==> config.mk <==
export PLATFORM = asap7
export DESIGN_NAME = hard_reset_tx
export DESIGN_NICKNAME = d
export VERILOG_FILES = /design/src/rtl/usb_pd_pkg.sv /design/src/rtl/pd_sym_serializer.sv /design/src/rtl/hard_reset_tx.sv
export SDC_FILE = /design/constraint.sdc
export NUM_CORES = 1
export LEC_CHECK = 0
export BUFFER_PORTS_ARGS = -buffer_cell BUFx2_ASAP7_75t_R
export CAP_MARGIN = 20
export CORE_UTILIZATION = 50
export CORNER = BC
export CTS_CLUSTER_SIZE = 25
export DETAILED_ROUTE_END_ITERATION = 8
export HOLD_SLACK_MARGIN = 6.0
export MAX_ROUTING_LAYER = M5
export PLACE_DENSITY = 0.7
export SYNTH_ARGS = -nofsm -noshare
export SYNTH_HDL_FRONTEND = slang
export SYNTH_SLANG_ARGS = --single-unit
==> constraint.sdc <==
# times in ps, capacitances in fF
create_clock -name CLK -period 605 [get_ports CLK]
set_input_delay 181.5 -clock CLK [delete_from_list [all_inputs] [get_ports CLK]]
set_output_delay 181.5 -clock CLK [all_outputs]
set_load 5 [all_outputs]
==> src/rtl/usb_pd_pkg.sv <==
// Shared USB-PD definitions: 4b5b K-codes, ioTRANSMIT type codes and the
// reset transmitter FSM encoding, plus the ordered-set symbol lookup.
package usb_pd_pkg;

    localparam int SYM_BITS    = 5;
    localparam int ORDSET_SYMS = 4;

    localparam logic [SYM_BITS-1:0] SYNC1 = 5'b11000;
    localparam logic [SYM_BITS-1:0] SYNC3 = 5'b00110;
    localparam logic [SYM_BITS-1:0] RST1  = 5'b00111;
    localparam logic [SYM_BITS-1:0] RST2  = 5'b11001;

    localparam logic [2:0] TX_HARD_RESET  = 3'b101;
    localparam logic [2:0] TX_CABLE_RESET = 3'b110;

    typedef enum logic [2:0] {
        ST_IDLE,
        ST_WAIT_IDLE,
        ST_PREAMBLE,
        ST_ORDSET,
        ST_DONE,
        ST_FAIL
    } tx_state_t;

    // Hard Reset: RST-1 x3, RST-2.  Cable Reset: RST-1, Sync-1, RST-1, Sync-3.
    function automatic logic [SYM_BITS-1:0] ordset_sym(input logic [2:0] tx_type,
                                                       input logic [1:0] idx);
        logic [SYM_BITS-1:0] sym;
        if (tx_type == TX_CABLE_RESET) begin
            case (idx)
                2'd1:    sym = SYNC1;
                2'd3:    sym = SYNC3;
                default: sym = RST1;
            endcase
        end else begin
            sym = (idx == 2'd3) ? RST2 : RST1;
        end
        return sym;
    endfunction

endpackage

==> src/rtl/pd_sym_serializer.sv <==
// Loads one 5-bit K-code and shifts it out LSB first under valid/ready,
// flagging the final bit of the symbol.
module pd_sym_serializer
    import usb_pd_pkg::*;
(
    input  logic                CLK,
    input  logic                reset,
    input  logic                load,
    input  logic [SYM_BITS-1:0] sym,
    input  logic                shift,
    output logic                bit_out,
    output logic                last
);

    logic [SYM_BITS-1:0] shreg;
    logic [2:0]          cnt;

    // NOTE: non-blocking assignments make every register update see the
    // pre-edge values, so statement order inside the block does not matter.
    always_ff @(posedge CLK) begin
        if (!reset) begin
            shreg <= '0;
            cnt   <= '0;
        end else if (load) begin
            shreg <= sym;
            cnt   <= '0;
        end else if (shift) begin
            shreg <= {1'b0, shreg[SYM_BITS-1:1]};
            cnt   <= cnt + 3'd1;
        end
    end

    assign bit_out = shreg[0];
    assign last    = (cnt == 3'(SYM_BITS - 1));

endmodule

==> src/rtl/hard_reset_tx.sv <==
// TCPC Hard Reset / Cable Reset transmitter: waits for CC idle, then streams
// the alternating preamble and the reset ordered set to the BMC encoder.
module hard_reset_tx
    import usb_pd_pkg::*;
#(
    parameter int PREAMBLE_BITS = 64,
    parameter int IDLE_TIMEOUT  = 1000,
    parameter int TIMER_W       = 16
) (
    input  logic       CLK,
    input  logic       reset,
    input  logic       tx_req,
    input  logic [2:0] tx_type,
    input  logic       cc_busy,
    input  logic       bit_ready,
    output logic       bit_out,
    output logic       bit_valid,
    output logic       PHY_ACK,
    output logic       PHY_Stop_Attempting_Reset,
    output logic       tx_busy
);

    tx_state_t            state_q, state_d;
    logic [TIMER_W-1:0]   timer_q, timer_d;
    logic [2:0]           type_q, type_d;
    logic [1:0]           idx_q, idx_d;

    logic                 accept;
    logic                 ser_load;
    logic                 ser_shift;
    logic                 ser_bit;
    logic                 ser_last;
    logic [SYM_BITS-1:0]  ser_sym;

    assign bit_valid = (state_q == ST_PREAMBLE) || (state_q == ST_ORDSET);
    assign accept    = bit_valid && bit_ready;
    assign ser_shift = accept && (state_q == ST_ORDSET);

    always_ff @(posedge CLK) begin
        if (!reset) begin
            state_q <= ST_IDLE;
            timer_q <= '0;
            type_q  <= '0;
            idx_q   <= '0;
        end else begin
            state_q <= state_d;
            timer_q <= timer_d;
            type_q  <= type_d;
            idx_q   <= idx_d;
        end
    end

    // NOTE: every signal driven here gets a default before the case, so no
    // branch can leave one unassigned and infer a latch.
    always_comb begin
        state_d  = state_q;
        timer_d  = timer_q;
        type_d   = type_q;
        idx_d    = idx_q;
        ser_load = 1'b0;

        case (state_q)
            ST_IDLE: begin
                if (tx_req && (tx_type == TX_HARD_RESET || tx_type == TX_CABLE_RESET)) begin
                    type_d  = tx_type;
                    timer_d = '0;
                    state_d = ST_WAIT_IDLE;
                end
            end
            ST_WAIT_IDLE: begin
                if (!cc_busy) begin
                    timer_d = '0;
                    state_d = ST_PREAMBLE;
                end else if (timer_q == TIMER_W'(IDLE_TIMEOUT - 1)) begin
                    state_d = ST_FAIL;
                end else begin
                    timer_d = timer_q + TIMER_W'(1);
                end
            end
            // The timer doubles as the preamble bit index; its LSB is the bit.
            ST_PREAMBLE: begin
                if (accept) begin
                    if (timer_q == TIMER_W'(PREAMBLE_BITS - 1)) begin
                        idx_d    = '0;
                        ser_load = 1'b1;
                        state_d  = ST_ORDSET;
                    end else begin
                        timer_d = timer_q + TIMER_W'(1);
                    end
                end
            end
            ST_ORDSET: begin
                if (accept && ser_last) begin
                    if (idx_q == 2'(ORDSET_SYMS - 1)) begin
                        state_d = ST_DONE;
                    end else begin
                        idx_d    = idx_q + 2'd1;
                        ser_load = 1'b1;
                    end
                end
            end
            ST_DONE: state_d = ST_IDLE;
            ST_FAIL: state_d = ST_IDLE;
            default: state_d = ST_IDLE;
        endcase

        ser_sym = ordset_sym(type_q, idx_d);
    end

    pd_sym_serializer u_ser (
        .CLK     (CLK),
        .reset   (reset),
        .load    (ser_load),
        .sym     (ser_sym),
        .shift   (ser_shift),
        .bit_out (ser_bit),
        .last    (ser_last)
    );

    assign bit_out = (state_q == ST_PREAMBLE) ? timer_q[0] :
                     (state_q == ST_ORDSET)   ? ser_bit    : 1'b0;
    assign PHY_ACK                   = (state_q == ST_DONE);
    assign PHY_Stop_Attempting_Reset = (state_q == ST_FAIL);
    assign tx_busy                   = (state_q != ST_IDLE);

endmodule

==> impl_metrics.py, run 1 <==
metrics = {
    "setup_path": {
        "endpoint": "bit_out",
        "worstSetupEndpointType": "output port",
        "worst-path-buf-inv": 2,
        "worst-path-stages": 4,
        "r2r_cells": 6,
        "worstSetupPathType": "reg2out",
        "cp.required_ps": 424,
        "path_cells": "INVx2, NAND2x1, OA211x2, BUFx2",
        "crit_path_start": "state_q[0]",
        "reg2reg_slack_ps": 319,
        "slowest_stage": "DFFHQNx1",
        "critPathMaxStageDelay_ps": 72,
        "arrival_ps": 199,
        "critical_path.max_fanout": 13,
        "path_delay_family": "flip-flops",
        "start_kind": "flip-flop",
        "timing.rr.end": "timer_q[10]",
        "r2r-start": "state_q[0]",
    },
    "route": {
        "avgRoutedWirePerCell_um": 1.648,
        "num_vias": 1863,
        "wl_um": 450,
        "route.m4.wl_um": 28,
        "ant_nets": 0,
        "drc": 0,
        "wl_m3_um": 229,
        "avgViaCountPerCell": 6.824,
        "first_pass_iters": 4,
        "wl_m2_um": 181,
        "drt_iter0_drc": 43,
    },
    "final_layout": {
        "area.growth.synth_to_final_pct": 8.723,
        "fin_util_pct": 57.23,
        "nets": 228,
        "drive_gt1_share_pct": 31.67,
        "finalNonFillerCells": 273,
        "final_cell_area_um2": 29.07,
        "diodes": 0,
    },
    "sta": {
        "fin_crit_ps": 380.3,
        "timing.fmax_ghz": 2.630,
        "setup_tns_ps": 0,
        "slew_headroom_pct": 66.65,
        "period_share_pct": 62.85,
        "setup_viol": 0,
        "tightest_slew_ps": 106.7,
        "hold_slack_ps": 48.71,
        "setup_ws_ps": 224.7,
        "grt_setup_unrepaired": "no",
        "drv_slew": 0,
        "finalHoldViolations": 0,
        "clock_skew_ps": 2.848,
    },
    "power": {
        "p_total_mw": 0.2268,
        "max-vdd-ir-drop_mv": 1.649,
        "power-per-cell-area_mw_per_mm2": 7801,
        "p_leak_nw": 18.23,
    },
    "global_routing": {
        "grt_util_m3_pct": 13.68,
        "m2_usage_pct": 14.44,
        "first_global_vias": 1779,
        "m4_usage_pct": 1.875,
        "grt_pass1_wl_um": 755,
        "busiest_layer": "M2",
        "overflow": 0,
        "grt_usage_pct": 8.667,
        "grt_max_degree": 19,
    },
    "yosys": {
        "syn_inst": 210,
        "synth.cell_area_um2": 26.74,
        "yosysTopAreaCellShare_pct": 34.90,
        "yosysSeqAreaShare_pct": 34.90,
        "syn_area_per_cell_um2": 0.1273,
        "syn-num-nets": 218,
        "synth_seq_cells": 32,
        "ys_warn_count": 1,
        "ys_types": 33,
        "synth.area.top_cells": "DFFHQNx1, AND3x1, OA211x2",
        "yosysTopAreaCell": "DFFHQNx1",
    },
    "floorplanning": {
        "core_um2": 50.80,
        "fp-row-count": 26,
        "io_pins": 13,
        "initial_core_util_pct": 52.64,
        "die_w_um": 9.312,
        "die_area_um2": 86.71,
        "dieHeight_um": 9.312,
    },
    "place": {
        "post-place-ws_ps": 210.8,
        "gp_congestion": 0.5909,
        "io_buffers": 12,
        "dp_cells": 265,
        "hpwl_um": 341.1,
        "dpl_cell_area_um2": 28.12,
    },
    "cts": {
        "cts_resized": 0,
        "cts_buffers": 5,
        "postCtsSetupRepairBufs": 0,
        "ctsHoldBuffers": 0,
        "htreeDepth": 2,
        "root_buffer": "BUFx2",
        "clkTransAtPathRegs_ps": 23,
        "cts_max_path_buffers": 2,
        "clk_latency_ps": 38,
        "cts_tree": "done",
        "clock-sinks": 32,
    },
    "job": {
        "cap_violations": 0,
    },
    "worst_hold_path": {
        "holdPathStages": 2,
        "hold_path.class": "reg2reg",
        "hold_start": "type_q[2]",
    },
    "run_status": {
        "status": "finished clean",
    },
}
-- cells by family after synthesis --
family	count (synthesis)	share of synthesized area (%)
and+or+nand+nor	86	31.03
AOI/OAI and AO/OA	51	21.76
xor gates and xnor gates	7	4.198
buffers and inverters	34	8.124
DFF	32	34.90
-- sequential cells by signal (all words and copies together) (netlist names) --
| name | count |
|---|---|
| type_q | 3 |
| timer_q | 16 |
| u_ser.shreg | 5 |
| u_ser.cnt | 3 |
| state_q | 3 |
| idx_q | 2 |
-- metal layers --
metal / part of all wire (%) / vias to the layer above
M3: 51 / 75
M4: 6.2 / 11
M1: - / 764
M7: 0 / -
M5: 2.2 / 0
M6: 0 / 0
M2: 40 / 1013
-- area by class of cell --
cell class                 instances  area (um2)
clock buffer                       8      0.9477
fill                             268       21.72
inverter                          25       1.166
multi-input combinational        144       15.24
sequential                        32       9.331
tap                               52       1.516
timing repair buffer              12      0.8748
-- cell usage after synthesis --
| master | instances |
|---|---|
| AOI21x1 | 5 |
| AND5x1 | 1 |
| OR4x1 | 8 |
| AO32x1 | 3 |
| OA211x2 | 12 |
| AND4x2 | 1 |
| BUFx3 | 1 |
| OAI21x1 | 11 |
| INVx2 | 1 |
| OR3x1 | 15 |
| DFFHQNx1 | 32 |
| AND3x2 | 1 |
| OR2x2 | 7 |
| NAND2x1 | 9 |
| AO31x2 | 2 |
| AND2x2 | 8 |
| BUFx6f | 2 |
| OA21x2 | 5 |
| BUFx12f | 1 |
| AOI211x1 | 1 |
| NOR2x1 | 4 |
| AND4x1 | 9 |
| NOR2x2 | 2 |
| XOR2x2 | 4 |
| INVx3 | 2 |
| NAND3x1 | 1 |
| BUFx2 | 5 |
| NAND2x2 | 1 |
| AO21x1 | 12 |
| AND5x2 | 1 |
| XNOR2x2 | 3 |
| AND3x1 | 18 |
| INVx1 | 22 |
-- worst min-delay path, cell delays in order, from the launching register on --
cell	delay, ps
DFFHQNx1	40
INVx1	6
OA21x2	16
-- placed cells by master, fill, tap and decap left out, types with 2 or more instances in the layout --
master,count
AND4x1,9
AND3x1,18
BUFx12,2
OR3x1,15
OAI21x1,11
INVx3,2
OR4x1,8
DFFHQNx1,32
NOR2x2,2
AO32x1,3
AO21x1,12
XOR2x2,4
OA21x2,5
NOR2x1,4
INVx1,22
OR2x2,7
OA211x2,12
AOI21x1,5
AO31x2,2
NAND2x1,9
XNOR2x2,3
BUFx2,17
AND2x2,8
-- worst min-delay path by stage --
stage / to / slack [ps]
floorplan: timer_q[12] / 46
global placement: type_q[2] / 48
detailed placement: type_q[2] / 48
CTS: type_q[2] / 49
global route: u_ser.cnt[1] / 50
finish: type_q[2] / 49
-- power by group --
part	internal, mW	total [mW]	switching (mW)
Clock	0.0373	0.0653	0.0281
Combinational	0.0273	0.0680	0.0407
Sequential	0.0854	0.0934	0.00801
(Power assumes the default switching activity.)
==> run 2: changes to the inputs <==
- ABC_AREA: default -> 1
- PLACE_DENSITY: 0.7 -> 0.69
- clock period: 605 -> 380 ps (I/O delays scaled with it)
==> impl_metrics.py, run 2 <==
metrics = {
    "yosys": {
        "yosysTopAreaCell": "DFFHQNx1",
        "syn_area_per_cell_um2": 0.1175,
        "syn-num-nets": 285,
        "synth_commonest_cells": "INVx1, NAND2x1, DFFHQNx1",
        "ys_types": 31,
        "synth.cell_area_um2": 32.54,
        "ys_warn_count": 1,
        "yosysMostFrequentCell": "INVx1",
        "synth.area.top_cells": "DFFHQNx1, NAND2x1, NOR2x1",
        "yosysTopAreaCellShare_pct": 28.67,
        "synthFlopType": "DFFHQNx1",
        "synth_seq_cells": 32,
        "syn_inst": 277,
        "yosysSeqAreaShare_pct": 28.67,
        "async_reset_ff_share_pct": 0,
    },
    "route": {
        "wl_um": 483,
        "first_pass_iters": 3,
        "wl_m3_um": 230,
        "drt_iter0_drc": 28,
        "avgRoutedWirePerCell_um": 1.396,
        "ant_nets": 0,
        "num_vias": 2083,
        "wl_m2_um": 213,
        "drc": 0,
        "avgViaCountPerCell": 6.020,
        "route.m4.wl_um": 29,
    },
    "final_layout": {
        "final_common_cell": "INVx1",
        "diodes": 0,
        "largest-register": "timer_q",
        "fillCellCount": 339,
        "area.growth.synth_to_final_pct": 7.257,
        "regArea_um2": 9.331,
        "drive_gt1_share_pct": 22.92,
        "finalNonFillerCells": 346,
        "layout_common_cells": "INVx1, NAND2x1, DFFHQNx1, NOR2x1, BUFx2",
        "top_regs": "timer_q (16), u_ser.shreg (5)",
        "nets": 296,
        "largest_reg_flops": 16,
        "multi_input_area_um2": 19.83,
    },
    "power": {
        "max-vdd-ir-drop_mv": 4.071,
        "power-per-cell-area_mw_per_mm2": 12110,
        "p_total_mw": 0.4228,
        "p_leak_nw": 21.09,
    },
    "setup_path": {
        "cp.required_ps": 266,
        "reg2reg_slack_ps": 138,
        "r2r_cells": 10,
        "timing.rr.end": "timer_q[7]",
        "r2r-start": "state_q[1]",
        "arrival_ps": 185,
        "worstSetupEndpointType": "output port",
        "critical_path.max_fanout": 9,
        "start_kind": "flip-flop",
        "worstSetupPathType": "reg2out",
    },
    "sta": {
        "timing.fmax_ghz": 3.347,
        "setup_tns_ps": 0,
        "period_share_pct": 78.63,
        "drv_slew": 0,
        "grt_setup_unrepaired": "no",
        "fin_crit_ps": 298.8,
        "slew_headroom_pct": 76.67,
        "clock_skew_ps": 3.512,
        "setup_viol": 0,
        "tightest_slew_ps": 74.66,
        "setup_ws_ps": 81.21,
        "finalHoldViolations": 0,
    },
    "global_routing": {
        "grt_usage_pct": 8.319,
        "overflow": 0,
        "first_global_vias": 1943,
        "grt_max_degree": 17,
        "grt_pass1_wl_um": 832,
    },
    "place": {
        "dp_cells": 339,
        "hpwl_um": 379.1,
        "gp_congestion": 0.5662,
        "io_buffers": 12,
        "post-place-ws_ps": 71.86,
    },
    "worst_hold_path": {
        "whs_endpoint": "type_q[2]",
        "holdPathStages": 2,
        "hold_start": "type_q[2]",
        "hold_path.class": "reg2reg",
    },
    "run_status": {
        "status": "finished clean",
    },
    "floorplanning": {
        "core_um2": 62.58,
        "initial_core_util_pct": 52.00,
        "fp-row-count": 29,
        "die_area_um2": 101.3,
        "dieHeight_um": 10.07,
        "die_w_um": 10.07,
        "io_pins": 13,
    },
    "cts": {
        "cts_buffers": 5,
        "clkTransAtPathRegs_ps": 23,
        "cts_resized": 0,
        "ctsHoldBuffers": 0,
        "cts_tree": "done",
        "htreeDepth": 2,
        "cts_max_path_buffers": 2,
        "postCtsSetupRepairBufs": 0,
        "root_buffer": "BUFx2",
        "clk_latency_ps": 37,
        "clock-sinks": 32,
    },
    "job": {
        "cap_violations": 0,
    },
}
==> run 2: cell types whose count changed in the layout (fill, tap and decap cells not counted), moves of 9 or more <==
cell | before | now
OA211x2 | 12 | 2
NOR2x1 | 4 | 31
INVx1 | 22 | 45
NAND2x1 | 9 | 35
NOR3x1 | 0 | 9
OR3x1 | 15 | 0
==> run 2: layout make-up <==
class | count | area share, %
tap | 58 | 4.845
sequential | 32 | 26.73
timing repair buffer | 12 | 2.506
inverter | 54 | 7.185
multi-input combinational | 183 | 56.81
clock buffer | 7 | 1.921
==> run 2: kinds of logic (layout without fill, tap and decap cells) <==
kind of cell           Yosys count  count (layout)  share of synthesized area [%]
AO/OA/AOI/OAI                   53              53                          19.22
XOR/XNOR                         3               3                          1.478
buffers and inverters           62              73                          10.39
flip-flops                      32              32                          28.67
AND/OR/NAND/NOR                127             127                          40.23
==> run 2: stage by stage <==
stage	util (%)	hold WS [ps]	cell area, um2
floorplan	-	44.94	32.54
global placement	54.71	45.79	34.23
detailed placement	54.71	45.74	34.23
CTS	55.78	46.20	34.90
global route	55.78	47.63	34.90
finish	55.78	46.11	34.90
==> run 2: layer usage <==
metal,track usage (%),vias up,part of all wire [%]
M1,-,899,-
M2,14.99,1118,44
M3,12.48,55,48
M4,1.946,11,6.0
M5,1.648,0,1.9
M6,-,0,0
M7,-,-,0
==> run 2: how the worst max path moves through the flow <==
stage | from | endpoint | slack (ps) | depth (start not counted)
final | state_q[1] | bit_out | 81 | 4
after global placement | tx_type[1] | timer_q[7] | 74 | 12
after global routing | state_q[1] | bit_out | 74 | 4
after CTS | state_q[1] | bit_out | 80 | 4
after floorplan | tx_type[1] | timer_q[9] | 104 | 10
after detailed placement | tx_type[1] | timer_q[7] | 72 | 12
==> run 2: power breakdown <==
group | switching, mW | leakage, nW | internal, mW | total [mW]
sequential | 0.0165 | 5.27 | 0.140 | 0.157
clock | 0.0426 | 0.489 | 0.0388 | 0.0813
combinational | 0.128 | 15.3 | 0.0572 | 0.185
==> run 2: worst max-delay path, stage by stage (launching register included) <==
cell	delay, ps
DFFHQNx1	67
INVx2	11
AND3x4	24
AO32x1	25
BUFx2	20
==> run 3: changes to the inputs <==
- clock period: 380 -> 275 ps (I/O delays scaled with it)
==> impl_metrics.py, run 3 (synthesis gave the netlist of run 2 again) <==
metrics = {
    "sta": {
        "period_share_pct": 97.44,
        "slew_headroom_pct": 79.19,
        "setup_tns_ps": 0,
        "setup_viol": 0,
        "setup_ws_ps": 7.042,
        "clock_skew_ps": 4.315,
        "fin_crit_ps": 268.0,
        "timing.fmax_ghz": 3.732,
        "tightest_slew_ps": 66.58,
        "grt_setup_unrepaired": "no",
        "drv_slew": 0,
        "finalHoldViolations": 0,
    },
    "cts": {
        "cts_tree": "done",
        "cts_buffers": 5,
        "root_buffer": "BUFx2",
        "cts_resized": 0,
        "postCtsSetupRepairBufs": 0,
        "htreeDepth": 2,
        "clk_latency_ps": 38,
        "cts_max_path_buffers": 2,
        "clkTransAtPathRegs_ps": 24,
        "clock-sinks": 32,
        "ctsHoldBuffers": 0,
    },
    "power": {
        "p_leak_nw": 21.74,
        "max-vdd-ir-drop_mv": 3.352,
        "power-per-cell-area_mw_per_mm2": 17570,
    },
    "place": {
        "io_buffers": 12,
        "post-place-ws_ps": 12.44,
        "gp_congestion": 0.5804,
        "hpwl_um": 402.1,
        "dp_cells": 345,
        "dpl_cell_area_um2": 34.88,
    },
    "route": {
        "avgRoutedWirePerCell_um": 1.456,
        "wl_um": 514,
        "wl_m2_um": 221,
        "first_pass_iters": 2,
        "wl_m3_um": 245,
        "avgViaCountPerCell": 6.062,
        "ant_nets": 0,
        "drt_iter0_drc": 35,
        "drc": 0,
        "dr.max_layer_used": "M5",
        "route.m4.wl_um": 35,
        "num_vias": 2140,
    },
    "final_layout": {
        "fin_util_pct": 56.92,
        "layout_common_cells": "INVx1, NAND2x1, DFFHQNx1, NOR2x1, BUFx2",
        "regArea_um2": 9.331,
        "area.growth.synth_to_final_pct": 9.452,
        "final_common_cell": "INVx1",
        "largest-register": "timer_q",
        "final_cell_area_um2": 35.62,
        "largest_reg_flops": 16,
        "drive_gt1_share_pct": 24.75,
        "diodes": 0,
        "fillCellCount": 340,
        "multi_input_area_um2": 19.83,
        "top_regs": "timer_q (16), u_ser.shreg (5)",
        "nets": 302,
        "finalNonFillerCells": 353,
    },
    "setup_path": {
        "start_kind": "flip-flop",
        "slowest_stage": "DFFHQNx1",
        "critical_path.max_fanout": 9,
        "worstSetupEndpointType": "output port",
        "critPathMaxStageDelay_ps": 67,
        "worstSetupPathType": "reg2out",
        "path_cells": "INVx2, AND3x4, AO32x1, BUFx2",
        "arrival_ps": 185,
        "cp.required_ps": 193,
        "r2r_cells": 9,
        "reg2reg_slack_ps": 37,
    },
    "floorplanning": {
        "die_w_um": 10.07,
        "io_pins": 13,
        "initial_core_util_pct": 52.00,
        "die_area_um2": 101.3,
        "fp-row-count": 29,
        "dieHeight_um": 10.07,
        "core_um2": 62.58,
    },
    "global_routing": {
        "grt_usage_pct": 8.649,
        "grt_pass1_wl_um": 855,
        "grt_max_degree": 17,
        "overflow": 0,
        "first_global_vias": 2012,
    },
    "worst_hold_path": {
        "hold_path.class": "reg2reg",
        "holdPathStages": 2,
    },
    "run_status": {
        "status": "finished clean",
    },
    "job": {
        "cap_violations": 0,
    },
}
run 3: layer usage:
metal	vias up	track usage [%]
M1	912	-
M2	1142	15.02
M3	74	13.38
M5	0	1.902
M4	12	1.946
M7	-	-
M6	0	-
run 3: area by class of cell:
cell class	count	share of cell area, %
clock buffers	7	1.883
multi-input cells	183	55.67
inverters	54	7.041
well taps	58	4.748
repair buffers	18	4.257
flip-flops and latches	32	26.20
clock inverters	1	0.2047
run 3: stage by stage:
stage | hold WS (ps) | power (mW)
after floorplan | 44.94 | 0.4758
after global placement | 46.08 | 0.5143
after detailed placement | 46.13 | 0.5158
after CTS | 46.66 | 0.6293
after global routing | 48.24 | 0.6475
final | 46.33 | 0.6259
run 3: final timing paths:
path | startpoint | end
max | state_q[1] | bit_out
min | type_q[2] | type_q[2]
max reg2reg | state_q[1] | timer_q[12]
min reg2reg | type_q[2] | type_q[2]
run 3: worst max-delay path: cells and delay by family (launching register included):
kind | cells | cell delay [ps]
AND/OR/NAND/NOR | 1 | 24
AO/OA/AOI/OAI | 1 | 24
flip-flops | 1 | 67
buffers and inverters | 2 | 31
run 3: power breakdown:
part           leakage, nW  total (mW)  internal [mW]  switching, mW
combinational         15.9       0.291          0.108          0.183
clock                0.538       0.119         0.0555         0.0635
sequential            5.27       0.216          0.193         0.0226
